===== src/rtl/rom_addr_sequencer_if.sv =====
// ---------------------------------------------------------------------------
// rom_addr_sequencer_if
//
// Purpose: groups the sequencer's control, ROM address, ROM result and
// downstream valid/ready signals into one bundle.
//
// Signals:
//   start, abort        sweep control into the sequencer
//   addr_rom1..6        index slices out to the six ROMs
//   rom_data            32-bit concatenated ROM result into the sequencer
//   data_out/valid      captured word offered to the consumer
//   data_ready          consumer accepts data_out
//   busy, done          sweep status
//   checksum            XOR of captured words (only with SEQ_CHECKSUM_EN)
//
// Modports: master = sequencer side, slave = driver/consumer side.
// Optional feature macro: SEQ_CHECKSUM_EN.
// ---------------------------------------------------------------------------
interface rom_addr_sequencer_if;
    logic        start;
    logic        abort;
    logic [4:0]  addr_rom1;
    logic [1:0]  addr_rom2;
    logic [1:0]  addr_rom3;
    logic [1:0]  addr_rom4;
    logic [1:0]  addr_rom5;
    logic [2:0]  addr_rom6;
    logic [31:0] rom_data;
    logic [31:0] data_out;
    logic        data_valid;
    logic        data_ready;
    logic        busy;
    logic        done;

`ifdef SEQ_CHECKSUM_EN
    logic [31:0] checksum;

    modport master (
        input  start, abort, rom_data, data_ready,
        output addr_rom1, addr_rom2, addr_rom3, addr_rom4, addr_rom5, addr_rom6,
        output data_out, data_valid, busy, done, checksum
    );

    modport slave (
        output start, abort, rom_data, data_ready,
        input  addr_rom1, addr_rom2, addr_rom3, addr_rom4, addr_rom5, addr_rom6,
        input  data_out, data_valid, busy, done, checksum
    );
`else
    modport master (
        input  start, abort, rom_data, data_ready,
        output addr_rom1, addr_rom2, addr_rom3, addr_rom4, addr_rom5, addr_rom6,
        output data_out, data_valid, busy, done
    );

    modport slave (
        output start, abort, rom_data, data_ready,
        input  addr_rom1, addr_rom2, addr_rom3, addr_rom4, addr_rom5, addr_rom6,
        input  data_out, data_valid, busy, done
    );
`endif
endinterface


===== src/rtl/rom_addr_sequencer.sv =====
// ---------------------------------------------------------------------------
// rom_addr_sequencer
//
// Purpose: walks the index range START_IDX..END_IDX, drives the six ROM
// address slices from the registered index, waits SETTLE_CYCLES edges for the
// concatenator to settle, captures rom_data and offers it downstream over a
// valid/ready handshake. done pulses once after the last word is consumed.
//
// Ports:
//   clk   system clock, rising edge
//   rst   synchronous, active-high reset
//   bus   rom_addr_sequencer_if.master (control, addresses, data, status)
//
// Optional feature macro: SEQ_CHECKSUM_EN adds bus.checksum, the XOR of every
// word captured since the last accepted start.
// ---------------------------------------------------------------------------
module rom_addr_sequencer #(
    parameter int unsigned START_IDX     = 0,
    parameter int unsigned END_IDX       = 65535,
    parameter int unsigned SETTLE_CYCLES = 2
) (
    input  logic                 clk,
    input  logic                 rst,
    rom_addr_sequencer_if.master bus
);

    localparam int unsigned      CNT_W    = (SETTLE_CYCLES > 1) ? $clog2(SETTLE_CYCLES) : 1;
    localparam logic [CNT_W-1:0] CNT_INIT = CNT_W'(SETTLE_CYCLES - 1);
    localparam logic [15:0]      START_L  = 16'(START_IDX);
    localparam logic [15:0]      END_L    = 16'(END_IDX);

    typedef enum logic [1:0] {
        ST_IDLE    = 2'd0,
        ST_SETTLE  = 2'd1,
        ST_PRESENT = 2'd2
    } state_t;

    state_t           r_state;
    logic [15:0]      r_idx;
    logic [CNT_W-1:0] r_cnt;
    logic [31:0]      r_data_out;
    logic             r_data_valid;
    logic             r_busy;
    logic             r_done;
`ifdef SEQ_CHECKSUM_EN
    logic [31:0]      r_checksum;
`endif

    logic w_handshake;
    assign w_handshake = r_data_valid & bus.data_ready;

    // Address buses are plain slices of the registered index, so they only
    // move on the edge that updates r_idx.
    assign bus.addr_rom1  = r_idx[4:0];
    assign bus.addr_rom2  = r_idx[6:5];
    assign bus.addr_rom3  = r_idx[8:7];
    assign bus.addr_rom4  = r_idx[10:9];
    assign bus.addr_rom5  = r_idx[12:11];
    assign bus.addr_rom6  = r_idx[15:13];
    assign bus.data_out   = r_data_out;
    assign bus.data_valid = r_data_valid;
    assign bus.busy       = r_busy;
    assign bus.done       = r_done;
`ifdef SEQ_CHECKSUM_EN
    assign bus.checksum   = r_checksum;
`endif

    // NOTE: all state uses non-blocking assignments so every register samples
    // pre-edge values; reset is tested first inside the clocked block, which
    // makes it synchronous and lets it override every other branch.
    always_ff @(posedge clk) begin
        if (rst) begin
            r_state      <= ST_IDLE;
            r_idx        <= '0;
            r_cnt        <= '0;
            r_data_out   <= '0;
            r_data_valid <= 1'b0;
            r_busy       <= 1'b0;
            r_done       <= 1'b0;
`ifdef SEQ_CHECKSUM_EN
            r_checksum   <= '0;
`endif
        end else begin
            // done is a single-cycle pulse unless re-asserted below.
            r_done <= 1'b0;

            case (r_state)
                ST_IDLE: begin
                    // start together with abort is treated as no request.
                    if (bus.start && !bus.abort) begin
                        r_idx   <= START_L;
                        r_cnt   <= CNT_INIT;
                        r_busy  <= 1'b1;
                        r_state <= ST_SETTLE;
`ifdef SEQ_CHECKSUM_EN
                        r_checksum <= '0;
`endif
                    end
                end

                ST_SETTLE: begin
                    if (bus.abort) begin
                        r_busy       <= 1'b0;
                        r_data_valid <= 1'b0;
                        r_state      <= ST_IDLE;
                    end else if (r_cnt == '0) begin
                        r_data_out   <= bus.rom_data;
                        r_data_valid <= 1'b1;
                        r_state      <= ST_PRESENT;
`ifdef SEQ_CHECKSUM_EN
                        r_checksum   <= r_checksum ^ bus.rom_data;
`endif
                    end else begin
                        r_cnt <= r_cnt - CNT_W'(1);
                    end
                end

                ST_PRESENT: begin
                    // abort wins over a same-cycle handshake: the beat is
                    // dropped and the index is left where it was.
                    if (bus.abort) begin
                        r_busy       <= 1'b0;
                        r_data_valid <= 1'b0;
                        r_state      <= ST_IDLE;
                    end else if (w_handshake) begin
                        r_data_valid <= 1'b0;
                        if (r_idx == END_L) begin
                            // Last index: stop here so the index never wraps.
                            r_done  <= 1'b1;
                            r_busy  <= 1'b0;
                            r_state <= ST_IDLE;
                        end else begin
                            r_idx   <= r_idx + 16'd1;
                            r_cnt   <= CNT_INIT;
                            r_state <= ST_SETTLE;
                        end
                    end
                end

                default: begin
                    r_busy       <= 1'b0;
                    r_data_valid <= 1'b0;
                    r_state      <= ST_IDLE;
                end
            endcase
        end
    end

endmodule


===== src/flat_wrapper.sv =====
// flat-port wrapper written by rule: the top's interface ports become plain ports
module rom_addr_sequencer_flat 
#(
    parameter int unsigned START_IDX     = 0,
    parameter int unsigned END_IDX       = 65535,
    parameter int unsigned SETTLE_CYCLES = 2
)
  (clk, rst, bus_start, bus_abort, bus_rom_data, bus_data_ready, bus_addr_rom1, bus_addr_rom2, bus_addr_rom3, bus_addr_rom4, bus_addr_rom5, bus_addr_rom6, bus_data_out, bus_data_valid, bus_busy, bus_done);
  rom_addr_sequencer_if bus_i ();
  input  logic clk;
  input  logic rst;
  input wire logic [$bits(bus_i.start)-1:0] bus_start;
  input wire logic [$bits(bus_i.abort)-1:0] bus_abort;
  input wire logic [$bits(bus_i.rom_data)-1:0] bus_rom_data;
  input wire logic [$bits(bus_i.data_ready)-1:0] bus_data_ready;
  output wire logic [$bits(bus_i.addr_rom1)-1:0] bus_addr_rom1;
  output wire logic [$bits(bus_i.addr_rom2)-1:0] bus_addr_rom2;
  output wire logic [$bits(bus_i.addr_rom3)-1:0] bus_addr_rom3;
  output wire logic [$bits(bus_i.addr_rom4)-1:0] bus_addr_rom4;
  output wire logic [$bits(bus_i.addr_rom5)-1:0] bus_addr_rom5;
  output wire logic [$bits(bus_i.addr_rom6)-1:0] bus_addr_rom6;
  output wire logic [$bits(bus_i.data_out)-1:0] bus_data_out;
  output wire logic [$bits(bus_i.data_valid)-1:0] bus_data_valid;
  output wire logic [$bits(bus_i.busy)-1:0] bus_busy;
  output wire logic [$bits(bus_i.done)-1:0] bus_done;
  assign bus_i.start = bus_start;
  assign bus_i.abort = bus_abort;
  assign bus_i.rom_data = bus_rom_data;
  assign bus_i.data_ready = bus_data_ready;
  assign bus_addr_rom1 = bus_i.addr_rom1;
  assign bus_addr_rom2 = bus_i.addr_rom2;
  assign bus_addr_rom3 = bus_i.addr_rom3;
  assign bus_addr_rom4 = bus_i.addr_rom4;
  assign bus_addr_rom5 = bus_i.addr_rom5;
  assign bus_addr_rom6 = bus_i.addr_rom6;
  assign bus_data_out = bus_i.data_out;
  assign bus_data_valid = bus_i.data_valid;
  assign bus_busy = bus_i.busy;
  assign bus_done = bus_i.done;
  rom_addr_sequencer #(.START_IDX(START_IDX), .END_IDX(END_IDX), .SETTLE_CYCLES(SETTLE_CYCLES)) u_core (.clk(clk), .rst(rst), .bus(bus_i));
endmodule

===== config.mk =====
export PLATFORM = ihp-sg13g2
export DESIGN_NAME = rom_addr_sequencer_flat
export DESIGN_NICKNAME = d
export VERILOG_FILES = /design/src/rtl/rom_addr_sequencer_if.sv /design/src/rtl/rom_addr_sequencer.sv /design/src/flat_wrapper.sv
export SDC_FILE = /design/constraint.sdc
export NUM_CORES = 1
export LEC_CHECK = 0
export BUFFER_PORTS_ARGS = -buffer_cell sg13g2_buf_2
export CORE_MARGIN = 25
export CORE_UTILIZATION = 25
export CTS_CLUSTER_DIAMETER = 100
export DETAILED_ROUTE_END_ITERATION = 6
export MAX_ROUTING_LAYER = Metal4
export PLACE_DENSITY = 0.42
export SLEW_MARGIN = 10
export SYNTH_ARGS = -nofsm -noshare
export SYNTH_HDL_FRONTEND = slang
export SYNTH_SLANG_ARGS = --single-unit

===== constraint.sdc =====
create_clock -name clk -period 1.25 [get_ports clk]
set_input_delay 0.0625 -clock clk [delete_from_list [all_inputs] [get_ports clk]]
set_output_delay 0.0625 -clock clk [all_outputs]
set_load 0.01 [all_outputs]

==> results.yml, run 1 <==
outcome:
  status: "finished, final reports clean"
critical_path:
  max_stage_delay_ns: 0.20
  cp-end-kind: "flip-flop"
  arrival_ns: 1.27
  critical_path_class: "reg2reg"
  startpoint_type: "flip-flop"
  worst_ep_required_time_ns: 1.31
  crit_chain: "nand4_1 > buf_1 > or4_1 > buf_2 > a22oi_1 > mux2_1"
  slowest_stage: "mux2_1"
  worst-path-max-fanout: 3
pwr:
  p_int_w: 0.00307
  netSwitchingFraction: 0.171
  p_switching_w: 0.000634
  p_clk_frac: 0.265
  cellPowerDensity_nw_per_um2: 517
  p_comb_frac: 0.078
  ir_worst_vdd_mv: 6.26
  total_power_w: 0.00370
  seq_power_share: 0.657
  p_leak_nw: 872
clocking:
  numCtsBuffers: 9
  cts_root_buf: "buf_8"
  postCtsHoldBufs: 0
  cts_sinks: 54
  clockBufferDepth: 2
  clk_pin_slew_worst_paths_ns: 0.04
  htree_num_levels: 3
  insertion_delay_ns: 0.18
  tritoncts: "built"
synthesis:
  yosysTopAreaCell: "dfrbpq_1"
  yosys-top-cells-count: "nand2_1 (80), dfrbpq_1 (54), a21oi_1 (48)"
  synthTopCellsByArea: "dfrbpq_1 (50%), nand2_1 (11%), a21oi_1 (8.2%)"
  yosys_warnings: 1
  synth-seq-cells: 54
  synth.most_common_cell: "nand2_1"
  synth_ff_type: "dfrbpq_1"
  avgSynthCellArea_sq_um: 15.8
  yosysTopAreaCellShare: 0.498
  synthesis.area_sq_um: 5310
  syn_inst: 336
  synth_cell_types: 31
  yosysSeqAreaShare: 0.498
timing:
  drv_slew: 0
  fmax_mhz: 821
  tightest_slew_ns: 0.326
  finalCriticalPeriod_ns: 1.22
  finalHoldViolCount: 0
  setup_viol: 0
  fin_ws_ns: 0.0322
  rsz0062_at_grt: "yes"
  hold-worst-slack_ns: 0.0522
  drv_fanout: 0
  max_slew_margin: 0.870
  timing.final.crit_share: 0.974
  clock_skew_ns: 0.00666
  setup_tns_ns: 0
routing:
  drt-initial-drc-count: 97
  drc_errors: 0
  wl_per_cell_microns: 26.7
  drtAntennaViolNets: 0
  wl_microns: 14500
  routed_via_density: 5.36
  vias: 2902
  firstDrtPassIters: 4
floorplan:
  ios: 88
  die_w_microns: 196
  dieArea_sq_um: 38300
  start_util: 0.255
  die_h_microns: 196
  std_cell_rows: 38
  taps: 0
  core_sq_um: 20800
placed_design:
  hpwlAfterDp_microns: 11300
  port_buffers: 87
  dp_slack_ns: -0.131
  gp_congestion: 0.627
layout:
  drive_gt1_frac: 0.242
  fin_nets: 578
  area_growth_pct: 34.8
  diodes: 0
grt:
  grt_use_total: 0.0701
  grt_pass1_vias: 3126
  grt_pass1_wl_microns: 21900
  overflow: 0
  antenna_found_initial: 0
  grt_max_degree: 9
run:
  timing.max_cap.violations: 0
hold_path:
  hp-class: "in2reg"
-- sequential cells by signal, summed over array words and instances, names as in the netlist --
name,cells
u_core.r_idx,16
u_core.bus.busy,1
u_core.bus.data_out,32
u_core.bus.done,1
u_core.r_state,2
u_core.bus.data_valid,1
u_core.r_cnt,1
-- cell families after synthesis --
kind of cell	count (synthesis)	share of synthesized area
other	1	0.00137
multiplexers	1	0.00342
AND/OR/NAND/NOR	165	0.280
buffers and inverters	39	0.0693
AO/OA/AOI/OAI	76	0.148
flip-flops	54	0.498
-- cells in the final DEF, fill, tap and decap left out, drive strengths merged, types with 8 or more instances in the layout --
cell,count
a21oi,48
a221oi,13
buf,174
dfrbpq,54
inv,17
nand2,80
nand3,11
nand4,16
nor2,12
nor3,9
nor4,8
tiehi,54
-- power groups by stage --
| stage | Combinational, W | Clock (W) | Sequential (W) |
|---|---|---|---|
| floorplan | 0.000139 | 0 | 0.00246 |
| global placement | 0.000283 | 0 | 0.00245 |
| detailed placement | 0.000284 | 0 | 0.00246 |
| CTS | 0.000286 | 0.00103 | 0.00243 |
| global route | 0.000326 | 0.00109 | 0.00243 |
| finish | 0.000288 | 0.000981 | 0.00243 |
-- through the flow --
stage / instances / area (sq um) / util
3_5_place_dp: 515 / 6740 / 0.324
5_1_grt: 541 / 7160 / 0.344
6_report: 541 / 7160 / 0.344
3_3_place_gp: 514 / 6740 / 0.323
2_1_floorplan: 389 / 5700 / -
4_1_cts: 529 / 6990 / 0.336
-- critical path, delay by kind of cell, from the launching register on --
family / cells / cell delay, ns
AO/OA/AOI/OAI: 1 / 0.15
buffers and inverters: 2 / 0.22
flip-flops: 1 / 0.19
multiplexers: 1 / 0.20
AND/OR/NAND/NOR: 2 / 0.34
-- routing by layer --
layer / routed length [microns] / up-vias / track usage / share of wire
Metal1: - / 1591 / - / -
Metal2: 8000 / 1281 / 0.125 / 0.55
Metal3: 6370 / 30 / 0.0820 / 0.44
Metal4: 107 / 0 / 0 / 0.0074
Metal5: 0 / - / - / 0
-- what timing repair did --
action	CTS	global route
resized for setup	0	16
endpoints found under the setup margin	9	38
pin swaps	2	10
setup buffers	3	12
endpoints found under the hold margin	0	0
-- worst paths after layout --
kind	from	to	slack, ns	cells past startpoint
worst min register to register	u_core.bus.data_out[25]	u_core.bus.data_out[25]	0.30	2
worst max-delay path	u_core.r_idx[12]	u_core.r_idx[0]	0.03	6
worst max register to register	u_core.r_idx[12]	u_core.r_idx[0]	0.03	6
worst min-delay path	bus_rom_data[9]	u_core.bus.data_out[9]	0.05	3
-- area by class of cell --
class                           count  area [sq um]
Clock inverter                      2          10.9
Clock buffer                        9           212
Multi-Input combinational cell    242          2300
Sequential cell                    54          2650
Timing Repair Buffer              165          1510
Tie cell                           54           392
Inverter                           15          81.6
Fill cell                        1431         13700
No activity file was read; power rests on OpenSTA's default activity.
==> run 2: changes to the inputs <==
--- a/config.mk
+++ b/config.mk
@@ -11,7 +11,7 @@
 export CTS_CLUSTER_DIAMETER = 100
 export DETAILED_ROUTE_END_ITERATION = 6
 export MAX_ROUTING_LAYER = Metal4
-export PLACE_DENSITY = 0.42
+export PLACE_DENSITY = 0.41
 export SLEW_MARGIN = 10
 export SYNTH_ARGS = -nofsm -noshare
 export SYNTH_HDL_FRONTEND = slang
==> constraint.sdc (replaced) <==
create_clock -name clk -period 1.5 [get_ports clk]
set_input_delay 0.075 -clock clk [delete_from_list [all_inputs] [get_ports clk]]
set_output_delay 0.075 -clock clk [all_outputs]
set_load 0.01 [all_outputs]
==> results.yml, run 2 (synthesized netlist as in run 1, its figures left out) <==
layout:
  largest_reg_flops: 32
  area_growth_pct: 28.6
  fin_area_sq_um: 6830
  fin_nets: 552
  fill_cells: 1461
  final_cells: 515
  final_cell_mix: "buf_2 (91), nand2_1 (80), dfrbpq_1 (54), tiehi (54), a21oi_1 (48)"
  diodes: 0
  final_common_cell: "buf_2"
  drive_gt1_frac: 0.206
critical_path:
  worst_ep_required_time_ns: 1.54
  crit_family: "simple AND/OR/NAND/NOR gates"
  crit_chain: "nand2b_2 > nor3_1 > buf_1 > nand4_1 > a22oi_1"
  worst-path-max-fanout: 7
  critical_path_class: "reg2reg"
  cp.buffers_inverters: 1
  cp-end-kind: "flip-flop"
  arrival_ns: 1.37
  slowest_stage: "nor3_1"
  startpoint_type: "flip-flop"
  max_stage_delay_ns: 0.33
clocking:
  clockBufferDepth: 2
  numCtsBuffers: 9
  cts_sinks: 54
  cts_root_buf: "buf_8"
  postCtsHoldBufs: 0
  tritoncts: "built"
  insertion_delay_ns: 0.18
  clk_pin_slew_worst_paths_ns: 0.03
  cts_resized: 0
  htree_num_levels: 3
floorplan:
  ios: 88
  std_cell_rows: 38
  die_w_microns: 196
  taps: 0
  start_util: 0.255
  core_sq_um: 20800
  die_h_microns: 196
  dieArea_sq_um: 38300
grt:
  grt_max_degree: 9
  overflow: 0
  antenna_found_initial: 0
  grt_pass1_vias: 2996
  grt_pass1_wl_microns: 21400
  grt_use_total: 0.0684
placed_design:
  place_inst: 502
  place_area_sq_um: 6590
  hpwlAfterDp_microns: 11100
  port_buffers: 87
  dp_slack_ns: 0.119
  gp_congestion: 0.622
pwr:
  p_int_w: 0.00254
  cellPowerDensity_nw_per_um2: 450
  seq_power_share: 0.659
  p_clk_frac: 0.268
  ir_worst_vdd_mv: 3.69
  p_comb_frac: 0.073
  p_leak_nw: 882
  p_switching_w: 0.000534
  netSwitchingFraction: 0.174
routing:
  drtAntennaViolNets: 0
  firstDrtPassIters: 4
  routed_via_density: 5.61
  drt-initial-drc-count: 105
  vias: 2890
  drc_errors: 0
  wl_microns: 14100
  wl_per_cell_microns: 27.4
timing:
  max_slew_margin: 0.842
  setup_tns_ns: 0
  finalHoldViolCount: 0
  setup_viol: 0
  fin_ws_ns: 0.171
  clock_skew_ns: 0.00765
  rsz0062_at_grt: "no"
  timing.final.crit_share: 0.886
  tightest_slew_ns: 0.397
  drv_fanout: 0
  drv_slew: 0
  finalCriticalPeriod_ns: 1.33
  fmax_mhz: 752
outcome:
  status: "finished, final reports clean"
run:
  timing.max_cap.violations: 0
hold_path:
  hp-class: "in2reg"
## run 2: cell types whose count changed in the layout (fill, tap and decap cells not counted), sizes merged
cell  delta
buf     -26
## run 2: what timing repair did
action,4_1_cts,5_1_grt
setup endpoints to repair,0,3
hold endpoints to repair,0,0
setup buffers,0,2
## run 2: area by class of cell
class	instances	area [sq um]	share of cell area
Clock buffer	9	212	0.0311
Clock inverter	2	10.9	0.00159
Inverter	15	81.6	0.0120
Multi-Input combinational cell	242	2290	0.335
Sequential cell	54	2650	0.387
Tie cell	54	392	0.0574
Timing Repair Buffer	139	1200	0.175
## run 2: power by group through the flow
stage	registers [W]	logic, W	clock network (W)
3_3_place_gp	0.00205	0.000226	0
6_report	0.00203	0.000224	0.000826
3_5_place_dp	0.00205	0.000225	0
4_1_cts	0.00203	0.000226	0.000862
5_1_grt	0.00203	0.000256	0.000905
2_1_floorplan	0.00205	0.000116	0
## run 2: metrics by stage
stage          total power, W  hold slack (ns)   util
2_1_floorplan         0.00216            0.181      -
3_3_place_gp          0.00227            0.247  0.317
3_5_place_dp          0.00227            0.251  0.317
4_1_cts               0.00311           0.0511  0.327
5_1_grt               0.00319           0.0522  0.328
6_report              0.00308           0.0662  0.328
## run 2: worst reg2reg max path: stages (launching register included)
cell	delay [ns]
dfrbpq_1	0.23
nand2b_2	0.13
nor3_1	0.33
buf_1	0.24
nand4_1	0.15
a22oi_1	0.11
## run 2: layer usage
| layer | vias up | wire length, microns | part of all wire | track usage |
|---|---|---|---|---|
| Metal1 | 1541 | - | - | - |
| Metal2 | 1325 | 7600 | 0.54 | 0.122 |
| Metal3 | 24 | 6400 | 0.45 | 0.0793 |
| Metal4 | 0 | 118 | 0.0084 | 0.000342 |
| Metal5 | - | 0 | 0 | - |
## run 2: path summary, 6_finish.rpt
check | cells past startpoint | start | slack [ns] | endpoint
max | 5 | u_core.r_state[0] | 0.17 | u_core.r_idx[8]
min | 3 | bus_rom_data[26] | 0.07 | u_core.bus.data_out[26]
max reg2reg | 5 | u_core.r_state[0] | 0.17 | u_core.r_idx[8]
min reg2reg | 2 | u_core.bus.data_out[13] | 0.30 | u_core.bus.data_out[13]
==> run 3: changes to the inputs <==
--- a/config.mk
+++ b/config.mk
@@ -6,7 +6,7 @@
 export NUM_CORES = 1
 export LEC_CHECK = 0
 export BUFFER_PORTS_ARGS = -buffer_cell sg13g2_buf_2
-export CORE_MARGIN = 25
+export CORE_MARGIN = 35
 export CORE_UTILIZATION = 25
 export CTS_CLUSTER_DIAMETER = 100
 export DETAILED_ROUTE_END_ITERATION = 6
==> results.yml, run 3 (synthesized netlist as in run 1, its figures left out) <==
critical_path:
  worst_ep_required_time_ns: 1.54
  arrival_ns: 1.37
  worst-path-max-fanout: 6
  crit_chain: "nand4_1 > buf_1 > nor4_2 > o21ai_1 > a221oi_1"
  cp-end-kind: "flip-flop"
  startpoint_type: "flip-flop"
  critical_path_class: "reg2reg"
  cp.buffers_inverters: 1
  crit_family: "simple AND/OR/NAND/NOR gates"
  max_stage_delay_ns: 0.26
  slowest_stage: "nor4_2"
layout:
  area_growth_pct: 27.7
  fin_nets: 549
  diodes: 0
  largest_reg_flops: 32
  final_common_cell: "buf_2"
  final_cells: 512
  final_cell_mix: "buf_2 (90), nand2_1 (80), dfrbpq_1 (54), tiehi (54), a21oi_1 (48)"
  multi_input_area_sq_um: 2290
  drive_gt1_frac: 0.201
  fill_cells: 1406
  register_area_sq_um: 2650
clocking:
  clockBufferDepth: 2
  cts_resized: 0
  insertion_delay_ns: 0.18
  clk_pin_slew_worst_paths_ns: 0.03
  tritoncts: "built"
  numCtsBuffers: 9
  cts_sinks: 54
  postCtsHoldBufs: 0
  postCtsSetupRepairBufs: 0
  htree_num_levels: 3
  cts_root_buf: "buf_8"
timing:
  setup_viol: 0
  timing.final.crit_share: 0.892
  clock_skew_ns: 0.00506
  drv_slew: 0
  fmax_mhz: 748
  setup_tns_ns: 0
  finalCriticalPeriod_ns: 1.34
  max_slew_margin: 0.852
  tightest_slew_ns: 0.370
  rsz0062_at_grt: "no"
  drv_fanout: 0
  hold-worst-slack_ns: 0.0629
  finalHoldViolCount: 0
routing:
  wl_per_cell_microns: 28.8
  drt-initial-drc-count: 120
  firstDrtPassIters: 4
  drc_errors: 0
  vias: 2805
  routed_via_density: 5.48
  drtAntennaViolNets: 0
  wl_microns: 14700
pwr:
  p_leak_nw: 861
  netSwitchingFraction: 0.170
  p_comb_frac: 0.072
  cellPowerDensity_nw_per_um2: 451
  p_int_w: 0.00254
  p_clk_frac: 0.266
  p_switching_w: 0.000521
  seq_power_share: 0.662
  ir_worst_vdd_mv: 5.14
floorplan:
  taps: 0
  die_w_microns: 216
  start_util: 0.261
  dieArea_sq_um: 46600
  die_h_microns: 216
  ios: 88
  std_cell_rows: 37
  core_sq_um: 20300
placed_design:
  hpwlAfterDp_microns: 12100
  port_buffers: 87
  gp_congestion: 0.659
  place_inst: 501
run:
  timing.max_cap.violations: 0
grt:
  antenna_found_initial: 0
  grt_max_degree: 9
  grt_use_total: 0.0601
  grt_pass1_vias: 2964
  overflow: 0
  grt_pass1_wl_microns: 21900
outcome:
  status: "finished, final reports clean"
hold_path:
  hp-class: "in2reg"
## run 3: changes by cell type in the layout (fill, tap and decap cells not counted), sizes merged
cell,change
buf,-3
## run 3: power by group through the flow
stage / sequential (W) / combinational [W] / clock [W]
floorplan: 0.00205 / 0.000116 / 0
global placement: 0.00205 / 0.000227 / 0
detailed placement: 0.00205 / 0.000225 / 0
CTS: 0.00203 / 0.000225 / 0.000856
global route: 0.00203 / 0.000251 / 0.000909
finish: 0.00203 / 0.000221 / 0.000816
## run 3: metrics by stage
stage | utilization | total power (W) | cell area (sq um) | worst slack [ns]
6_report | 0.334 | 0.00306 | 6780 | 0.163
5_1_grt | 0.334 | 0.00319 | 6780 | 0.0237
4_1_cts | 0.334 | 0.00311 | 6780 | 0.142
3_5_place_dp | 0.323 | 0.00227 | 6560 | 0.165
3_3_place_gp | 0.323 | 0.00227 | 6560 | 0.165
2_1_floorplan | - | 0.00216 | 5700 | 0.239
## run 3: area by class of cell
cell class	count	area share
Sequential cell	54	0.390
Clock inverter	2	0.00160
Inverter	15	0.0120
Multi-Input combinational cell	242	0.338
Timing Repair Buffer	136	0.170
Clock buffer	9	0.0313
Tie cell	54	0.0578
## run 3: worst min-delay path, stage by stage
cell and delay [ns]:
buf_2 0.06, nand2_1 0.03, a21oi_1 0.04
## run 3: path summary, 6_finish.rpt
kind,startpoint,to,slack [ns],cells past startpoint
min reg2reg,u_core.bus.data_out[18],u_core.bus.data_out[18],0.29,2
max,u_core.r_idx[10],u_core.r_idx[7],0.16,5
max reg2reg,u_core.r_idx[10],u_core.r_idx[7],0.16,5
min,bus_rom_data[28],u_core.bus.data_out[28],0.06,3
## run 3: layer usage
metal / routed length [microns] / vias to the layer above / track usage
Metal5: 0 / - / -
Metal1: - / 1532 / -
Metal4: 328 / 0 / 0
Metal3: 6780 / 57 / 0.0720
Metal2: 7620 / 1216 / 0.105
